File: config.mk
export PLATFORM = ihp-sg13g2
export DESIGN_NAME = pc_redirect_ctrl
export DESIGN_NICKNAME = d
export VERILOG_FILES = /design/src/rtl/pc_ctrl_pkg.sv /design/src/rtl/pc_redirect_ctrl.sv
export SDC_FILE = /design/constraint.sdc
export NUM_CORES = 1
export LEC_CHECK = 0
export ABC_AREA = 1
export BUFFER_PORTS_ARGS = -buffer_cell sg13g2_buf_2
export CORE_MARGIN = 22
export CORE_UTILIZATION = 43
export CTS_BUF_LIST = sg13g2_buf_8 sg13g2_buf_16
export CTS_CLUSTER_SIZE = 7
export DETAILED_ROUTE_END_ITERATION = 6
export PLACE_DENSITY = 0.79
export RECOVER_POWER = 50
export SLEW_MARGIN = 20
export SYNTH_ARGS = -nofsm -noshare
export SYNTH_HDL_FRONTEND = slang
export SYNTH_SLANG_ARGS = --single-unit
File: constraint.sdc
create_clock -name clk -period 0.8 [get_ports clk]
set_input_delay 0.16 -clock clk [delete_from_list [all_inputs] [get_ports clk]]
set_output_delay 0.16 -clock clk [all_outputs]
set_load 0.01 [all_outputs]
File: src/rtl/pc_ctrl_pkg.sv
// Shared encodings for the next-PC scheduler: pc_src codes, FSM states, exception vector.
package pc_ctrl_pkg;

  localparam logic [2:0]  PCSRC_SEQ  = 3'b000;
  localparam logic [2:0]  PCSRC_BR   = 3'b001;
  localparam logic [2:0]  PCSRC_J    = 3'b010;
  localparam logic [2:0]  PCSRC_JR   = 3'b011;
  localparam logic [2:0]  PCSRC_EXC  = 3'b100;

  localparam logic [31:0] EXC_VECTOR = 32'h8000_0004;

  typedef enum logic {
    ST_RUN   = 1'b0,
    ST_DRAIN = 1'b1
  } state_e;

  // Counter width able to hold 0..maxv, never narrower than one bit.
  function automatic int unsigned cnt_width(input int unsigned maxv);
    return (maxv < 2) ? 1 : $clog2(maxv + 1);
  endfunction

endpackage

File: src/rtl/pc_redirect_ctrl.sv
// Next-PC scheduler: picks one redirect source per cycle, drives PC/pipeline flush and hold
// controls combinationally, and tracks handler occupancy, EPC and load-use stall length.
module pc_redirect_ctrl
  import pc_ctrl_pkg::*;
#(
  parameter int unsigned DRAIN_CYCLES = 2,
  parameter int unsigned MAX_STALL    = 8
) (
  input  logic        clk,
  input  logic        rst_n,
  input  logic        exc_req,
  input  logic [31:0] exc_pc,
  input  logic        branch_taken_ex,
  input  logic        jump_id,
  input  logic        jr_id,
  input  logic        eret_id,
  input  logic        load_use_hazard,
  output logic [2:0]  pc_src,
  output logic        pc_hold,
  output logic        pc_exception,
  output logic        jr_sel_epc,
  output logic        flush_if_id,
  output logic        flush_id_ex,
  output logic        flush_ex_mem,
  output logic        hold_if_id,
  output logic [31:0] epc,
  output logic        in_handler,
  output logic        exc_dropped,
  output logic        stall_timeout
);

  localparam int unsigned DW = cnt_width(DRAIN_CYCLES);
  localparam int unsigned SW = cnt_width(MAX_STALL);

  state_e          state_q, state_d;
  logic [DW-1:0]   drain_cnt_q, drain_cnt_d;
  logic [SW-1:0]   stall_cnt_q, stall_cnt_d;
  logic [31:0]     epc_q, epc_d;
  logic            in_handler_q, in_handler_d;
  logic            stall_timeout_q, stall_timeout_d;
  logic            exc_dropped_q, exc_dropped_d;
  logic [SW-1:0]   stall_inc;

  assign epc           = epc_q;
  assign in_handler    = in_handler_q;
  assign exc_dropped   = exc_dropped_q;
  assign stall_timeout = stall_timeout_q;
  assign stall_inc     = stall_cnt_q + SW'(1);

  // Mealy decode: PC and pipeline registers consume these at the same edge.
  always_comb begin
    pc_src          = PCSRC_SEQ;
    pc_hold         = 1'b0;
    pc_exception    = 1'b0;
    jr_sel_epc      = 1'b0;
    flush_if_id     = 1'b0;
    flush_id_ex     = 1'b0;
    flush_ex_mem    = 1'b0;
    hold_if_id      = 1'b0;
    state_d         = state_q;
    drain_cnt_d     = drain_cnt_q;
    stall_cnt_d     = '0;
    epc_d           = epc_q;
    in_handler_d    = in_handler_q;
    stall_timeout_d = stall_timeout_q;
    exc_dropped_d   = 1'b0;

    if (rst_n) begin
      exc_dropped_d = exc_req & in_handler_q;
      case (state_q)
        ST_RUN: begin
          if (exc_req && !in_handler_q) begin
            pc_src       = PCSRC_EXC;
            pc_exception = 1'b1;
            flush_if_id  = 1'b1;
            flush_id_ex  = 1'b1;
            flush_ex_mem = 1'b1;
            epc_d        = exc_pc;
            in_handler_d = 1'b1;
            if (DRAIN_CYCLES != 0) begin
              drain_cnt_d = DW'(DRAIN_CYCLES);
              state_d     = ST_DRAIN;
            end
          end else if (branch_taken_ex) begin
            pc_src      = PCSRC_BR;
            flush_if_id = 1'b1;
            flush_id_ex = 1'b1;
          end else if (load_use_hazard) begin
            pc_hold     = 1'b1;
            hold_if_id  = 1'b1;
            flush_id_ex = 1'b1;
            stall_cnt_d = (stall_cnt_q == SW'(MAX_STALL)) ? stall_cnt_q : stall_inc;
            if (stall_inc == SW'(MAX_STALL)) stall_timeout_d = 1'b1;
          end else if (eret_id && in_handler_q) begin
            pc_src       = PCSRC_JR;
            jr_sel_epc   = 1'b1;
            flush_if_id  = 1'b1;
            in_handler_d = 1'b0;
          end else if (jr_id) begin
            pc_src      = PCSRC_JR;
            flush_if_id = 1'b1;
          end else if (jump_id) begin
            pc_src      = PCSRC_J;
            flush_if_id = 1'b1;
          end
        end
        ST_DRAIN: begin
          // Stale younger-stage requests are ignored until the drain window expires.
          if (drain_cnt_q <= DW'(1)) begin
            drain_cnt_d = '0;
            state_d     = ST_RUN;
          end else begin
            drain_cnt_d = drain_cnt_q - DW'(1);
          end
        end
        default: state_d = ST_RUN;
      endcase
    end
  end

  always_ff @(posedge clk or negedge rst_n) begin
    if (!rst_n) begin
      state_q         <= ST_RUN;
      drain_cnt_q     <= '0;
      stall_cnt_q     <= '0;
      epc_q           <= '0;
      in_handler_q    <= 1'b0;
      stall_timeout_q <= 1'b0;
      exc_dropped_q   <= 1'b0;
    end else begin
      state_q         <= state_d;
      drain_cnt_q     <= drain_cnt_d;
      stall_cnt_q     <= stall_cnt_d;
      epc_q           <= epc_d;
      in_handler_q    <= in_handler_d;
      stall_timeout_q <= stall_timeout_d;
      exc_dropped_q   <= exc_dropped_d;
    end
  end

endmodule
---- Yosys cells after proc, flatten, opt, wreduce, memory -nomap -nowiden ----
Cells that the tools add are included.
cells by class
  $add $sub $neg .......................... 2
  order comparisons ....................... 1
  equality and inequality tests ........... 6
  multiplexer cells ....................... 50
  bitwise gates (word level) .............. 4
  reductions and logical operators ........ 8
operator list
  operator             count
  $mux 1               32
  $mux 4               6
  $mux 2               7
  $mux 3               3
  $eq 4x4->1 const B   2
  $ne 6x6->1 const B   1
  $reduce_and 6->1     1
  $reduce_and 5->1     1
  $add 4x1->4 const B  1
  $ne 2x1->1 const B   2
  $pmux 2 s2           1
  $not 1->1            3
  $reduce_and 3->1     1
  $le 2x1->1 const B   1
  $logic_and 1x1->1    2
  $ne 2x2->1 const B   1
  $pmux 1 s2           1
  $reduce_and 2->1     1
  $reduce_bool 2->1    1
  $sub 2x1->2 const B  1
  $and 1x1->1          1
  $logic_not 1->1      1
word-level totals
  register bits ........................... 42
  output and inout bits ................... 45
  word-level logic and storage cells ...... 78

---- Depth between registers and ports, before layout ----
Gate-level depths: netlist of run 1.
  depth in word-level cells ............... 8
  depth in mapped cells ................... 8
  gate-level depth less buffers ........... 6

---- Worst setup path after synthesis of run 1 ----
Ideal clock, no wire load.
  kind .................................... reg-to-output
  start point ............................. register in_handler_q (netlist: in_handler)
  end point ............................... output pc_exception
  arrival time ............................ 0.751 ns
  data required time ...................... 0.640 ns
  slack ................................... -0.111 ns
  stages on the path, launching flop included .. 9
  buffers on the path ..................... 3
  cell sequence ........................... dfrbpq_1 > inv_1 > nand2_2 > inv_1 > nand2_2 > buf_4 > buf_8 > inv_1 > buf_1
between the ends
  word-level cells in the longest chain between the ends .. 5
ends and longest elaborated chain
  item                    RTL line                 RTL
  start, declared         pc_redirect_ctrl.sv:39   logic in_handler_q, in_handler_d;
  start signal, assigned  pc_redirect_ctrl.sv:135  in_handler_q <= in_handler_d;
  $logic_not 1->1         pc_redirect_ctrl.sv:72   if (exc_req && !in_handler_q) begin
  $logic_and 1x1->1       pc_redirect_ctrl.sv:72
  $mux 1 (3 in a row)     -
  end, declared           pc_redirect_ctrl.sv:20   output logic pc_exception,
No other way between the ends.

---- Worst setup path after layout of run 1 ----
  start point ............................. register state_q
  end point ............................... output pc_exception
between the ends
  word-level cells in the longest chain between the ends .. 2
ends and longest elaborated chain
  item                    RTL line                 RTL
  start, declared         pc_redirect_ctrl.sv:35   state_e state_q, state_d;
  start signal, assigned  pc_redirect_ctrl.sv:131  state_q <= state_d;
  $mux 1                  pc_redirect_ctrl.sv:70   case (state_q)
  $mux 1                  pc_redirect_ctrl.sv:68   if (rst_n) begin
No other way between the ends.

==> parameters.txt, run 1 <==
Parameter                              Value

Run status
  Run status ... complete, but fails checks
  Violated checks ... setup timing

Global routing
  Number of antenna violations at the first check in global routing ... 0
  Residual overflow from global routing ... 0
  Via count of the first global-routing pass ... 1808
  Global-route wire length before repair ... around 12000 um
  Maximum number of pins on one net before global-route repair ... 9
  Overall fraction of global-route tracks in use ... 6.49%

Routing
  Final routed DRC violation total ... 0
  Number of design-rule violations left by the first detailed-router iteration ... between 100 and 150
  Total number of vias ... about 1.7k
  Total length of routed Metal3 wires ... 3620 um
  Total wire length ... between 8000 and 9000 um
  Number of routed nets with antenna violations ... 0
  Metal4 wire len ... roughly 170 um
  Detailed Routing Iterations Pass 1 ... 4
  Detailed-route wire length per cell ... between 20 and 25 um
  Number of vias per cell after detailed routing ... slightly below 5
  Routed Metal2 length ... about 4600 um

Clocking
  Number of H-tree levels ... 3
  Post-cts hold buffer count ... 0
  Deepest clock path buffer count ... 2
  Clock latency on the worst-skew pair ... between 150 and 200 ps
  TritonCTS buffer count ... 9
  Clock net sink count ... 42
  CTS tree ... built
  Clock slew at the register clock pins of the worst setup and hold paths ... 30 ps
  Clock root buffer ... sg13g2_buf_8

Layout
  Synthesis-to-finish area growth ... 52.5%
  Commonest non-fill, non-tap cells in the layout ... 56 x sg13g2_buf_2, 55 x sg13g2_buf_1, 51 x sg13g2_inv_1
  Finished Layout Cells ... between 300 and 400
  Count of fill cells added during filler insertion ... 381
  Final antenna diode count ... 0
  Area used by multi-input combinational logic ... 969 um2
  Final standard cell utilization of the core ... about two thirds
  Seq. cell area ... 0.00206 mm2
  # nets final ... about 380
  Share of post-route cells with drive strength above 1 ... approximately a third
  Most common cell after layout, fill and taps aside ... sg13g2_buf_2

Setup path
  Depth of the most critical reg-to-reg path ... 7
  Endpoint type of the worst setup path ... output port
  Worst EP required ... approximately 640 ps
  Maximum fanout count along the critical path ... 4
  Cell Chain, Critical Path ... nor2_2 > buf_1 > nand2_2 > buf_8 > inv_8 > buf_8
  Worst Path Class, Setup ... flop to output port
  R2R Path Start ... state_q$_DFFE_PN0P_
  CP startpoint ... state_q$_DFFE_PN0P_
  Setup slack of the most critical reg-to-reg path ... -190 ps
  CP Data Arrival Time ... roughly 870 ps
  Most frequent cell on the critical path ... sg13g2_buf_8
  Slowest CP cell ... sg13g2_dfrbpq_2
  Crit path largest cell delay ... around 200 ps
  Startpoint kind of the worst setup timing path ... flop

Flow run
  Number of maximum-capacitance violations ... 0

Floorplan
  Effective utilization at floorplan ... ~44%
  Die Span Y ... between 100 and 150 um
  Tapcell Cnt ... 0
  Core area ... around 0.0077 mm2
  Die ar. ... between 0.015 and 0.02 mm2
  Site row count ... 23
  Horizontal die dimension ... 133 um
  Number of ports placed on the die boundary ... 85

STA
  Relative slew slack ... between 90% and 100%
  Fmax achieved ... 974 MHz
  Actual slew at the worst max-slew pin ... ~200 ps
  Worst Slack Setup Final ... -226 ps
  Share of the cycle needed by the critical path after routing ... 128%
  Setup clock skew after layout ... between 2 and 3 ps
  Minimum clock period after layout ... 1030 ps
  Final Hold Viols ... 0
  Number of slew-limit violations in the final report ... 0
  Max-fanout violation count ... 0
  RSZ-0062 raised after global routing ... yes
  Final worst hold slack ... between 150 and 200 ps
  Setup violators final ... 50

Pwr
  Pwr Total ... 8.23 mW
  Leakage power of the design ... around 200 nW
  Largest voltage drop on the vdd net ... 11.7 mV
  Power per cell area ... roughly 1600 mW/mm2

Yosys
  Post-synth cell types ... 21
  Total nets after synthesis ... 249
  Sequential-to-total area share from yosys stat ... 60.9%
  Syn Inst Count ... approximately 210
  Average footprint of a synthesized cell ... between 15 and 20 um2
  Count of warnings emitted by yosys ... 1
  Register bit total from synthesis ... 42
  Netlist area before placement ... ~0.0034 mm2

Place
  Port Buffers ... 84
  Inst Count DP ... 317
  Routability Congestion ... approximately 0.55
  Half-perimeter wire length after placement ... about 6100 um

Min path
  Hold Path Class ... input port to flop
  Start point of the worst min-delay path ... exc_pc[22]
  Hold path depth ... 3
state kept, by name, summed over array words and instances (netlist names):
register and flops:
exc_dropped 1, stall_timeout 1, stall_cnt_q 4, epc 32
state_q 1, drain_cnt_q 2, in_handler 1
critical path, delay by kind of cell, from the launching register on:
| kind | cells | cell delay, ps |
|---|---|---|
| buf+inv | 4 | 300 |
| simple gates | 2 | 180 |
| flops | 1 | 200 |
cell usage after synthesis:
library cell	instances	share of area, %
sg13g2_buf_1	4	0.86
sg13g2_nor3_1	1	0.27
sg13g2_xnor2_1	1	0.43
sg13g2_inv_1	49	7.9
sg13g2_nand3_1	5	1.3
sg13g2_nor2_1	5	1.1
sg13g2_nand4_1	1	0.32
sg13g2_a21oi_1	7	1.9
sg13g2_nor2b_1	1	0.27
sg13g2_nand2b_1	3	0.81
sg13g2_o21ai_1	36	9.7
sg13g2_and3_1	1	0.38
sg13g2_inv_2	1	0.21
sg13g2_dfrbpq_1	42	61
sg13g2_nand2_2	3	0.97
sg13g2_buf_2	1	0.27
sg13g2_nand2_1	41	8.8
sg13g2_buf_8	3	2.1
sg13g2_nor2_2	1	0.32
sg13g2_nor2b_2	1	0.38
sg13g2_buf_4	2	0.86
what timing repair did:
item | CTS | global route
setup buffers | 11 | 7
gates resized for setup | 37 | 26
pin swaps | 11 | 12
endpoints found under the setup margin | 39 | 66
where the power goes:
group / switching [mW] / internal, mW / total, mW
registers: 0.322 / 4.12 / 4.44
clock network: 0.572 / 0.852 / 1.42
logic: 1.16 / 1.20 / 2.36
total: 2.05 / 6.18 / 8.23
path summary, 6_finish.rpt:
| kind | end |
|---|---|
| hold reg to reg | epc[5]$_DFFE_PN0P_ |
| min in group asynchronous | epc[13]$_DFFE_PN0P_ |
| setup / recovery | pc_exception |
| hold / removal | epc[22]$_DFFE_PN0P_ |
| max in group asynchronous | epc[29]$_DFFE_PN0P_ |
| setup reg to reg | epc[27]$_DFFE_PN0P_ |
layer usage:
layer   part of all wire, %  vias to the layer above  GRT usage (%)
Metal5                    0                        -              0
Metal1                    -                      933              -
Metal3                   43                       32           10.3
Metal4                  2.0                        0              0
Metal2                   55                      755           16.3
kinds of logic after synthesis:
| family | Yosys count | share of synthesized area, % |
|---|---|---|
| xor gates and xnor gates | 1 | 0.430 |
| and+or+nand+nor | 63 | 14.9 |
| buffers and inverters | 60 | 12.2 |
| AOI/OAI and AO/OA | 43 | 11.5 |
| DFF | 42 | 60.9 |
final cells by class:
cell class,count,share of cell area (%)
flip-flops and latches,42,40.0
clock buffers,9,4.12
repair buffers,132,30.6
multi-input cells,107,18.8
inverters,50,5.71
clock inverters,7,0.740
metrics by stage:
step | setup TNS, ps | instance area, um2 | setup slack [ps]
finish | -6890 | 5150 | -226
global placement | -814 | 4330 | -35.9
global route | -10400 | 5150 | -270
detailed placement | -4320 | 4340 | -161
CTS | -4800 | 5030 | -189
floorplan | -15.3 | 3450 | -12.9
(Power assumes the default switching activity.)
==> inputs of run 2 (changes only) <==
--- a/config.mk
+++ b/config.mk
@@ -12,7 +12,7 @@
 export CTS_BUF_LIST = sg13g2_buf_8 sg13g2_buf_16
 export CTS_CLUSTER_SIZE = 7
 export DETAILED_ROUTE_END_ITERATION = 6
-export PLACE_DENSITY = 0.79
+export PLACE_DENSITY = 0.76
 export RECOVER_POWER = 50
 export SLEW_MARGIN = 20
 export SYNTH_ARGS = -nofsm -noshare
==> constraint.sdc (replaced) <==
create_clock -name clk -period 1.17 [get_ports clk]
set_input_delay 0.234 -clock clk [delete_from_list [all_inputs] [get_ports clk]]
set_output_delay 0.234 -clock clk [all_outputs]
set_load 0.01 [all_outputs]
==> parameters.txt, run 2 (same netlist as run 1, synthesis figures left out) <==
Parameter                              Value

Layout
  # nets final ... 363 (-5.0%)
  Number of flip-flops in the largest register ... 32 (unchanged)
  Final antenna diode count ... 0 (unchanged)
  Post-route cell area ... 0.00444 mm2 (-14%)
  Commonest non-fill, non-tap cells in the layout ... 57 x sg13g2_buf_1, 55 x sg13g2_inv_1, 52 x sg13g2_buf_2
  Share of post-route cells with drive strength above 1 ... 22.3% (-11 points)
  Most common cell after layout, fill and taps aside ... sg13g2_buf_1
  Synthesis-to-finish area growth ... 31.5%

Setup path
  Setup slack of the most critical reg-to-reg path ... 130 ps (+320 ps)
  Endpoint type of the worst setup path ... output port
  Maximum fanout count along the critical path ... 5 (+1)
  Cell Chain, Critical Path ... buf_1 > inv_2 > nor2_2 > nor2b_2 > nand2_2 > inv_1 > buf_2
  Startpoint kind of the worst setup timing path ... input port
  Crit path largest cell delay ... 150 ps (-50 ps)
  Depth of the most critical reg-to-reg path ... 9 (+2)
  R2R Path Start ... state_q$_DFFE_PN0P_
  Critical R2R Capture ... stall_timeout$_DFFE_PN0P_
  CP Data Arrival Time ... 870 ps (about the same)
  Slowest CP cell ... sg13g2_nor2b_2
  Worst EP required ... 940 ps (+300 ps)
  Worst Path Class, Setup ... input port to output port

Global routing
  Residual overflow from global routing ... 0 (unchanged)
  Global-route wire length before repair ... 10800 um (-11%)
  Via count of the first global-routing pass ... 1649 (-8.8%)
  Maximum number of pins on one net before global-route repair ... 9 (unchanged)
  Overall fraction of global-route tracks in use ... 5.65% (-0.84 points)
  Number of antenna violations at the first check in global routing ... 0 (unchanged)

Floorplan
  Core area ... 0.00768 mm2 (unchanged)
  Die ar. ... 0.0176 mm2 (unchanged)
  Tapcell Cnt ... 0 (unchanged)
  Horizontal die dimension ... 133 um (unchanged)
  Number of ports placed on the die boundary ... 85 (unchanged)
  Site row count ... 23 (unchanged)
  Die Span Y ... 133 um (unchanged)
  Effective utilization at floorplan ... 44.0% (unchanged)

STA
  Fmax achieved ... about 910 MHz
  Minimum clock period after layout ... roughly 1100 ps
  Final Hold Viols ... 0 (unchanged)
  Number of slew-limit violations in the final report ... 0 (unchanged)
  Setup violators final ... 0 (-100%)
  Setup clock skew after layout ... 1.83 ps (-1.04 ps)
  Share of the cycle needed by the critical path after routing ... between 90% and 100%
  Max-fanout violation count ... 0 (unchanged)
  RSZ-0062 raised after global routing ... no
  Relative slew slack ... 92.0% (about the same)
  Actual slew at the worst max-slew pin ... 202 ps (-1.37 ps)
  Total Neg Setup Slack ... 0 ps (+6890 ps)

Routing
  Detailed Routing Iterations Pass 1 ... 4 (unchanged)
  Final routed DRC violation total ... 0 (unchanged)
  Number of routed nets with antenna violations ... 0 (unchanged)
  Number of design-rule violations left by the first detailed-router iteration ... 74 (-38%)
  Total number of vias ... 1643 (-4.5%)
  Number of vias per cell after detailed routing ... 5.02 (+1.4%)
  Detailed-route wire length per cell ... 22.2 um (-8.2%)
  Total wire length ... 7260 um (-13%)

Pwr
  Sequential cell fraction of total power ... 58.9% (+4.9 points)
  Leakage power of the design ... 227 nW (+13%)
  Share of power burned in combinational logic ... 22.9% (-5.8 points)
  Largest voltage drop on the vdd net ... 14.2 mV (+21%)
  Sw power ... 1.24 mW (-40%)
  Proportion of power drawn by the clock network ... 18.3% (+1.0 points)
  Share of total power consumed by net switching ... 24.1% (-0.82 points)
  Cell internal pwr ... 3.89 mW (-37%)
  Power per cell area ... 1160 mW/mm2 (-28%)

Min path
  Hold path depth ... 3 (unchanged)
  Start point of the worst min-delay path ... exc_pc[3]
  Hold Path Class ... input port to flop
  Hold Crit Endpoint ... epc[3]$_DFFE_PN0P_

Place
  Post-detailed-placement cell area ... 0.00419 mm2 (-3.6%)
  Half-perimeter wire length after placement ... 5900 um (-3.4%)
  Routability Congestion ... 0.565 (+2.4%)
  Port Buffers ... 84 (unchanged)

Clocking
  Clock latency on the worst-skew pair ... 170 ps (about the same)
  Clock slew at the register clock pins of the worst setup and hold paths ... 30 ps (about the same)
  Number of H-tree levels ... 3 (unchanged)
  Clock root buffer ... sg13g2_buf_8
  Deepest clock path buffer count ... 2 (unchanged)
  TritonCTS buffer count ... 9 (unchanged)
  CTS tree ... built
  Clock net sink count ... 42 (unchanged)

Run status
  Run status ... complete, no violations

Flow run
  Number of maximum-capacitance violations ... 0 (unchanged)
==> run 2: worst max-delay path: cells and delay by family <==
kind                   cells  cell delay, ps
buffers and inverters      4             300
and+or+nand+nor            3             330
==> run 2: final cells by class <==
type | instances | area (um2)
Sequential cell | 42 | 2060
Inverter | 50 | 274
Clock inverter | 6 | 32.7
Fill cell | 441 | 3240
Multi-Input combinational cell | 107 | 913
Timing Repair Buffer | 113 | 953
Clock buffer | 9 | 212
==> run 2: per-stage QoR <==
stage	total power [mW]	worst slack [ps]	std cells	hold slack (ps)	utilization (%)
floorplan	3.62	180	209	288	-
global placement	4.28	107	302	276	54.5
detailed placement	4.33	79.8	302	275	54.5
CTS	5.28	29.5	317	228	57.7
global route	5.39	9.43	327	232	57.9
finish	5.13	66.0	327	237	57.9
==> run 2: worst max-delay path by stage <==
stage | from | end | slack (ps) | cells after the start
after floorplan | rst_n | pc_exception | 180 | 7
after global placement | rst_n | hold_if_id | 110 | 7
after detailed placement | rst_n | epc[14]$_DFFE_PN0P_ | 80 | 7
after CTS | in_handler$_DFFE_PN0P_ | hold_if_id | 30 | 7
after global routing | rst_n | pc_hold | 9 | 7
final | rst_n | hold_if_id | 70 | 7
==> run 2: routing by layer <==
layer	global-route usage [%]	routed length (um)
Metal5	0	0
Metal4	0	95
Metal3	8.31	2970
Metal2	15.1	4190
==> run 2: timing repair <==
action                     CTS  global route
gates resized for setup      0             2
hold buffers                 0             0
setup endpoints to repair    0             6
setup buffers                0            10
==> run 2: power groups by stage <==
stage               clock (mW)  combinational [mW]  sequential [mW]
floorplan                    0               0.488             3.13
global placement             0                1.24             3.04
detailed placement           0                1.29             3.04
CTS                      0.957                1.29             3.03
global route             0.995                1.32             3.07
finish                   0.937                1.17             3.02
==> inputs of run 3 (changes only) <==
--- a/config.mk
+++ b/config.mk
@@ -5,15 +5,14 @@
 export SDC_FILE = /design/constraint.sdc
 export NUM_CORES = 1
 export LEC_CHECK = 0
-export ABC_AREA = 1
 export BUFFER_PORTS_ARGS = -buffer_cell sg13g2_buf_2
 export CORE_MARGIN = 22
 export CORE_UTILIZATION = 43
-export CTS_BUF_LIST = sg13g2_buf_8 sg13g2_buf_16
 export CTS_CLUSTER_SIZE = 7
 export DETAILED_ROUTE_END_ITERATION = 6
-export PLACE_DENSITY = 0.76
+export PLACE_DENSITY = 0.77
 export RECOVER_POWER = 50
+export SETUP_SLACK_MARGIN = 0.3
 export SLEW_MARGIN = 20
 export SYNTH_ARGS = -nofsm -noshare
 export SYNTH_HDL_FRONTEND = slang
==> parameters.txt, run 3 <==
Parameter                              Value

Routing
  Number of design-rule violations left by the first detailed-router iteration ... 36 (-51%)
  Total wire length ... 7440 um (+2.6%)
  Routed Metal2 length ... 3680 um (-12%)
  Metal4 wire len ... 147 um (+55%)
  Total number of vias ... 1362 (-17%)
  Final routed DRC violation total ... 0 (unchanged)
  Detailed Routing Iterations Pass 1 ... 4 (unchanged)
  Number of routed nets with antenna violations ... 0 (unchanged)
  Detailed-route wire length per cell ... 28.2 um (+27%)
  Number of vias per cell after detailed routing ... 5.16 (+2.7%)
  Total length of routed Metal3 wires ... 3610 um (+22%)

Layout
  Post-route cell area ... 0.00497 mm2 (+12%)
  Commonest non-fill, non-tap cells in the layout ... 83 x sg13g2_buf_2, 40 x sg13g2_dfrbpq_1, 29 x sg13g2_mux2_1
  Synthesis-to-finish area growth ... 53.0%
  # nets final ... 300 (-17%)
  Count of fill cells added during filler insertion ... 317 (-28%)
  Share of post-route cells with drive strength above 1 ... 50.0% (+28 points)
  Final antenna diode count ... 0 (unchanged)
  Number of flip-flops in the largest register ... 32 (unchanged)
  Most common cell after layout, fill and taps aside ... sg13g2_buf_2

Pwr
  Largest voltage drop on the vdd net ... 9.39 mV (-34%)
  Power per cell area ... 1050 mW/mm2 (-8.7%)
  Leakage power of the design ... 189 nW (-17%)
  Pwr Total ... 5.24 mW (+2.2%)

Yosys
  Post-synth cell types ... 25 (+19%)
  Cell types with the highest counts after synthesis ... 42 x sg13g2_dfrbpq_1, 29 x sg13g2_mux2_1, 8 x sg13g2_inv_1, 6 x sg13g2_nor2_1, 6 x sg13g2_o21ai_1
  Simple-gate share of the synthesized area ... 6.70% (-8.2 points)
  Most instantiated flip-flop cell in the synthesis netlist ... sg13g2_dfrbpq_1
  Most numerous cell in the Yosys netlist ... sg13g2_dfrbpq_1
  Sequential-to-total area share from yosys stat ... 63.3% (+2.4 points)
  Total nets after synthesis ... 168 (-33%)
  Top area cells in the synthesized netlist ... sg13g2_dfrbpq_1 63%, sg13g2_mux2_1 16%, sg13g2_buf_16 4.2%
  Average footprint of a synthesized cell ... 25.4 um2 (+57%)
  Register bit total from synthesis ... 42 (unchanged)
  Share of the synthesized area in the top cell type ... 63.3% (+2.4 points)
  Syn Inst Count ... 128 (-39%)
  Count of warnings emitted by yosys ... 1 (unchanged)
  Multiplexer share of the synthesized area ... 18.0% (+18 points)
  Netlist area before placement ... 0.00325 mm2 (-3.8%)
  XOR/XNOR Fraction of Synth Area ... 1.34% (+0.91 points)
  Combinational family with the most area after synthesis ... multiplexers
  Library cell with the largest summed area after synthesis ... sg13g2_dfrbpq_1
  Fraction of the mapped netlist area in compound gates ... 3.85% (-7.7 points)

Setup path
  Cell Chain, Critical Path ... nand2b_2 > buf_8 > buf_2 > nor4_2 > nor2b_2 > buf_2
  Startpoint kind of the worst setup timing path ... flop
  Worst Path Class, Setup ... flop to output port
  Slowest CP cell ... sg13g2_dfrbpq_2
  Setup slack of the most critical reg-to-reg path ... -60 ps (-190 ps)
  Critical R2R Capture ... in_handler$_DFFE_PN0P_
  Depth of the most critical reg-to-reg path ... 11 (+2)
  Crit path largest cell delay ... 190 ps (+40 ps)
  R2R Path Start ... state_q$_DFFE_PN0P_
  Most frequent cell on the critical path ... sg13g2_buf_2
  CP Buf/Inv Count ... 3 (-1)
  Maximum fanout count along the critical path ... 4 (-1)
  Crit-path leading delay family ... simple AND/OR/NAND/NOR gates
  CP Data Arrival Time ... 1000 ps (+130 ps)
  Endpoint type of the worst setup path ... output port
  Worst EP required ... 940 ps (about the same)

Min path
  Start point of the worst min-delay path ... exc_req
  Hold Crit Endpoint ... exc_dropped$_DFF_PN0_
  Hold Path Class ... input port to flop
  Hold path depth ... 2 (-1)

Global routing
  Global-route wire length before repair ... 10900 um (+1.4%)
  Via count of the first global-routing pass ... 1514 (-8.2%)
  Number of antenna violations at the first check in global routing ... 0 (unchanged)
  Maximum number of pins on one net before global-route repair ... 9 (unchanged)
  Residual overflow from global routing ... 0 (unchanged)
  Overall fraction of global-route tracks in use ... 5.86% (+0.21 points)

Clocking
  Post-cts hold buffer count ... 0 (unchanged)
  Number of H-tree levels ... 3 (unchanged)
  Deepest clock path buffer count ... 2 (unchanged)
  CTS tree ... built
  Clock net sink count ... 42 (unchanged)
  TritonCTS buffer count ... 9 (unchanged)
  Clock root buffer ... sg13g2_buf_4
  Clock latency on the worst-skew pair ... 220 ps (+50 ps)
  Clock slew at the register clock pins of the worst setup and hold paths ... 40 ps (about the same)

STA
  Max-fanout violation count ... 0 (unchanged)
  RSZ-0062 raised after global routing ... yes
  Setup violators final ... 9 (+9)
  Worst Slack Setup Final ... -65.1 ps (-131 ps)
  Fmax achieved ... 810 MHz (-11%)
  Final Hold Viols ... 0 (unchanged)
  Number of slew-limit violations in the final report ... 0 (unchanged)
  Relative slew slack ... 91.3% (-0.62 points)
  Share of the cycle needed by the critical path after routing ... 106% (+11 points)
  Setup clock skew after layout ... 3.45 ps (+1.63 ps)
  Actual slew at the worst max-slew pin ... 217 ps (+15.6 ps)
  Final worst hold slack ... 192 ps (-44.8 ps)
  Minimum clock period after layout ... 1240 ps (+131 ps)

Floorplan
  Site row count ... 22 (-4.3%)
  Number of ports placed on the die boundary ... 85 (unchanged)
  Die Span Y ... 131 um (-1.3%)
  Core area ... 0.00719 mm2 (-6.4%)
  Die ar. ... 0.0171 mm2 (-2.6%)
  Horizontal die dimension ... 131 um (-1.3%)
  Effective utilization at floorplan ... 45.2% (+1.2 points)
  Tapcell Cnt ... 0 (unchanged)

Run status
  Violated checks ... setup timing
  Run status ... complete, but fails checks

Place
  Routability Congestion ... 0.595 (+5.3%)
  Post-detailed-placement cell area ... 0.00397 mm2 (-5.2%)
  Port Buffers ... 84 (unchanged)
  Half-perimeter wire length after placement ... 5300 um (-10%)

Flow run
  Number of maximum-capacitance violations ... 0 (unchanged)
run 3: final cells by class:
class | count | area (um2) | area share [%]
Clock inverter | 6 | 32.7 | 0.657
Sequential cell | 42 | 2060 | 41.4
Inverter | 9 | 67.1 | 1.35
Multi-Input combinational cell | 71 | 1040 | 20.9
Clock buffer | 9 | 131 | 2.63
Timing Repair Buffer | 127 | 1640 | 33.1
run 3: worst max-delay path by stage:
stage               cells after the start                  to           startpoint  slack (ps)
finish                                  6           pc_src[1]  state_q$_DFFE_PN0P_         -70
global placement                        6             pc_hold                rst_n          70
floorplan                               4             pc_hold              exc_req         210
CTS                                     5          hold_if_id  state_q$_DFFE_PN0P_         -50
detailed placement                      4  epc[3]$_DFFE_PN0P_                rst_n          50
global route                            6           pc_src[1]  state_q$_DFFE_PN0P_        -140
run 3: cells by family (layout without fill, tap and decap cells):
| family | Yosys count | in the layout |
|---|---|---|
| DFF | 42 | 42 |
| AOI/OAI and AO/OA | 13 | 13 |
| muxes | 32 | 32 |
| and+or+nand+nor | 23 | 23 |
| xor gates and xnor gates | 3 | 3 |
| buffers and inverters | 15 | 151 |
run 3: repair_timing:
item,4_1_cts,5_1_grt
setup buffers,17,13
pin swaps,4,9
gates cloned,0,0
setup endpoints to repair,49,49
resized for setup,42,16
run 3: metal layers:
| layer | GRT usage (%) | part of all wire (%) |
|---|---|---|
| Metal2 | 13.3 | 49 |
| Metal3 | 10.4 | 49 |
| Metal4 | 0 | 2.0 |
| Metal5 | 0 | 0 |
run 3: worst reg2reg max path: stages, from the launching register on:
cell,delay (ps)
sg13g2_dfrbpq_2,190
sg13g2_nand2b_2,110
sg13g2_buf_8,90
sg13g2_nor4_2,140
sg13g2_buf_1,100
sg13g2_buf_1,80
sg13g2_buf_1,80
sg13g2_buf_1,60
sg13g2_buf_1,70
sg13g2_buf_1,80
sg13g2_buf_2,70
sg13g2_o21ai_1,50
run 3: stage by stage:
| step | util (%) | instances | setup TNS [ps] | worst slack [ps] |
|---|---|---|---|---|
| final | 69.2 | 264 | -278 | -65.1 |
| after global routing | 69.2 | 264 | -1150 | -138 |
| after CTS | 66.4 | 251 | -154 | -48.9 |
| after detailed placement | 55.2 | 219 | 0 | 52.1 |
| after global placement | 55.2 | 219 | 0 | 70.5 |
| after floorplan | - | 128 | 0 | 214 |
run 3: where the power goes:
part / switching [mW] / internal [mW]
Sequential: 0.206 / 2.78
Clock: 0.313 / 0.298
Combinational: 0.623 / 1.03
Total: 1.14 / 4.10
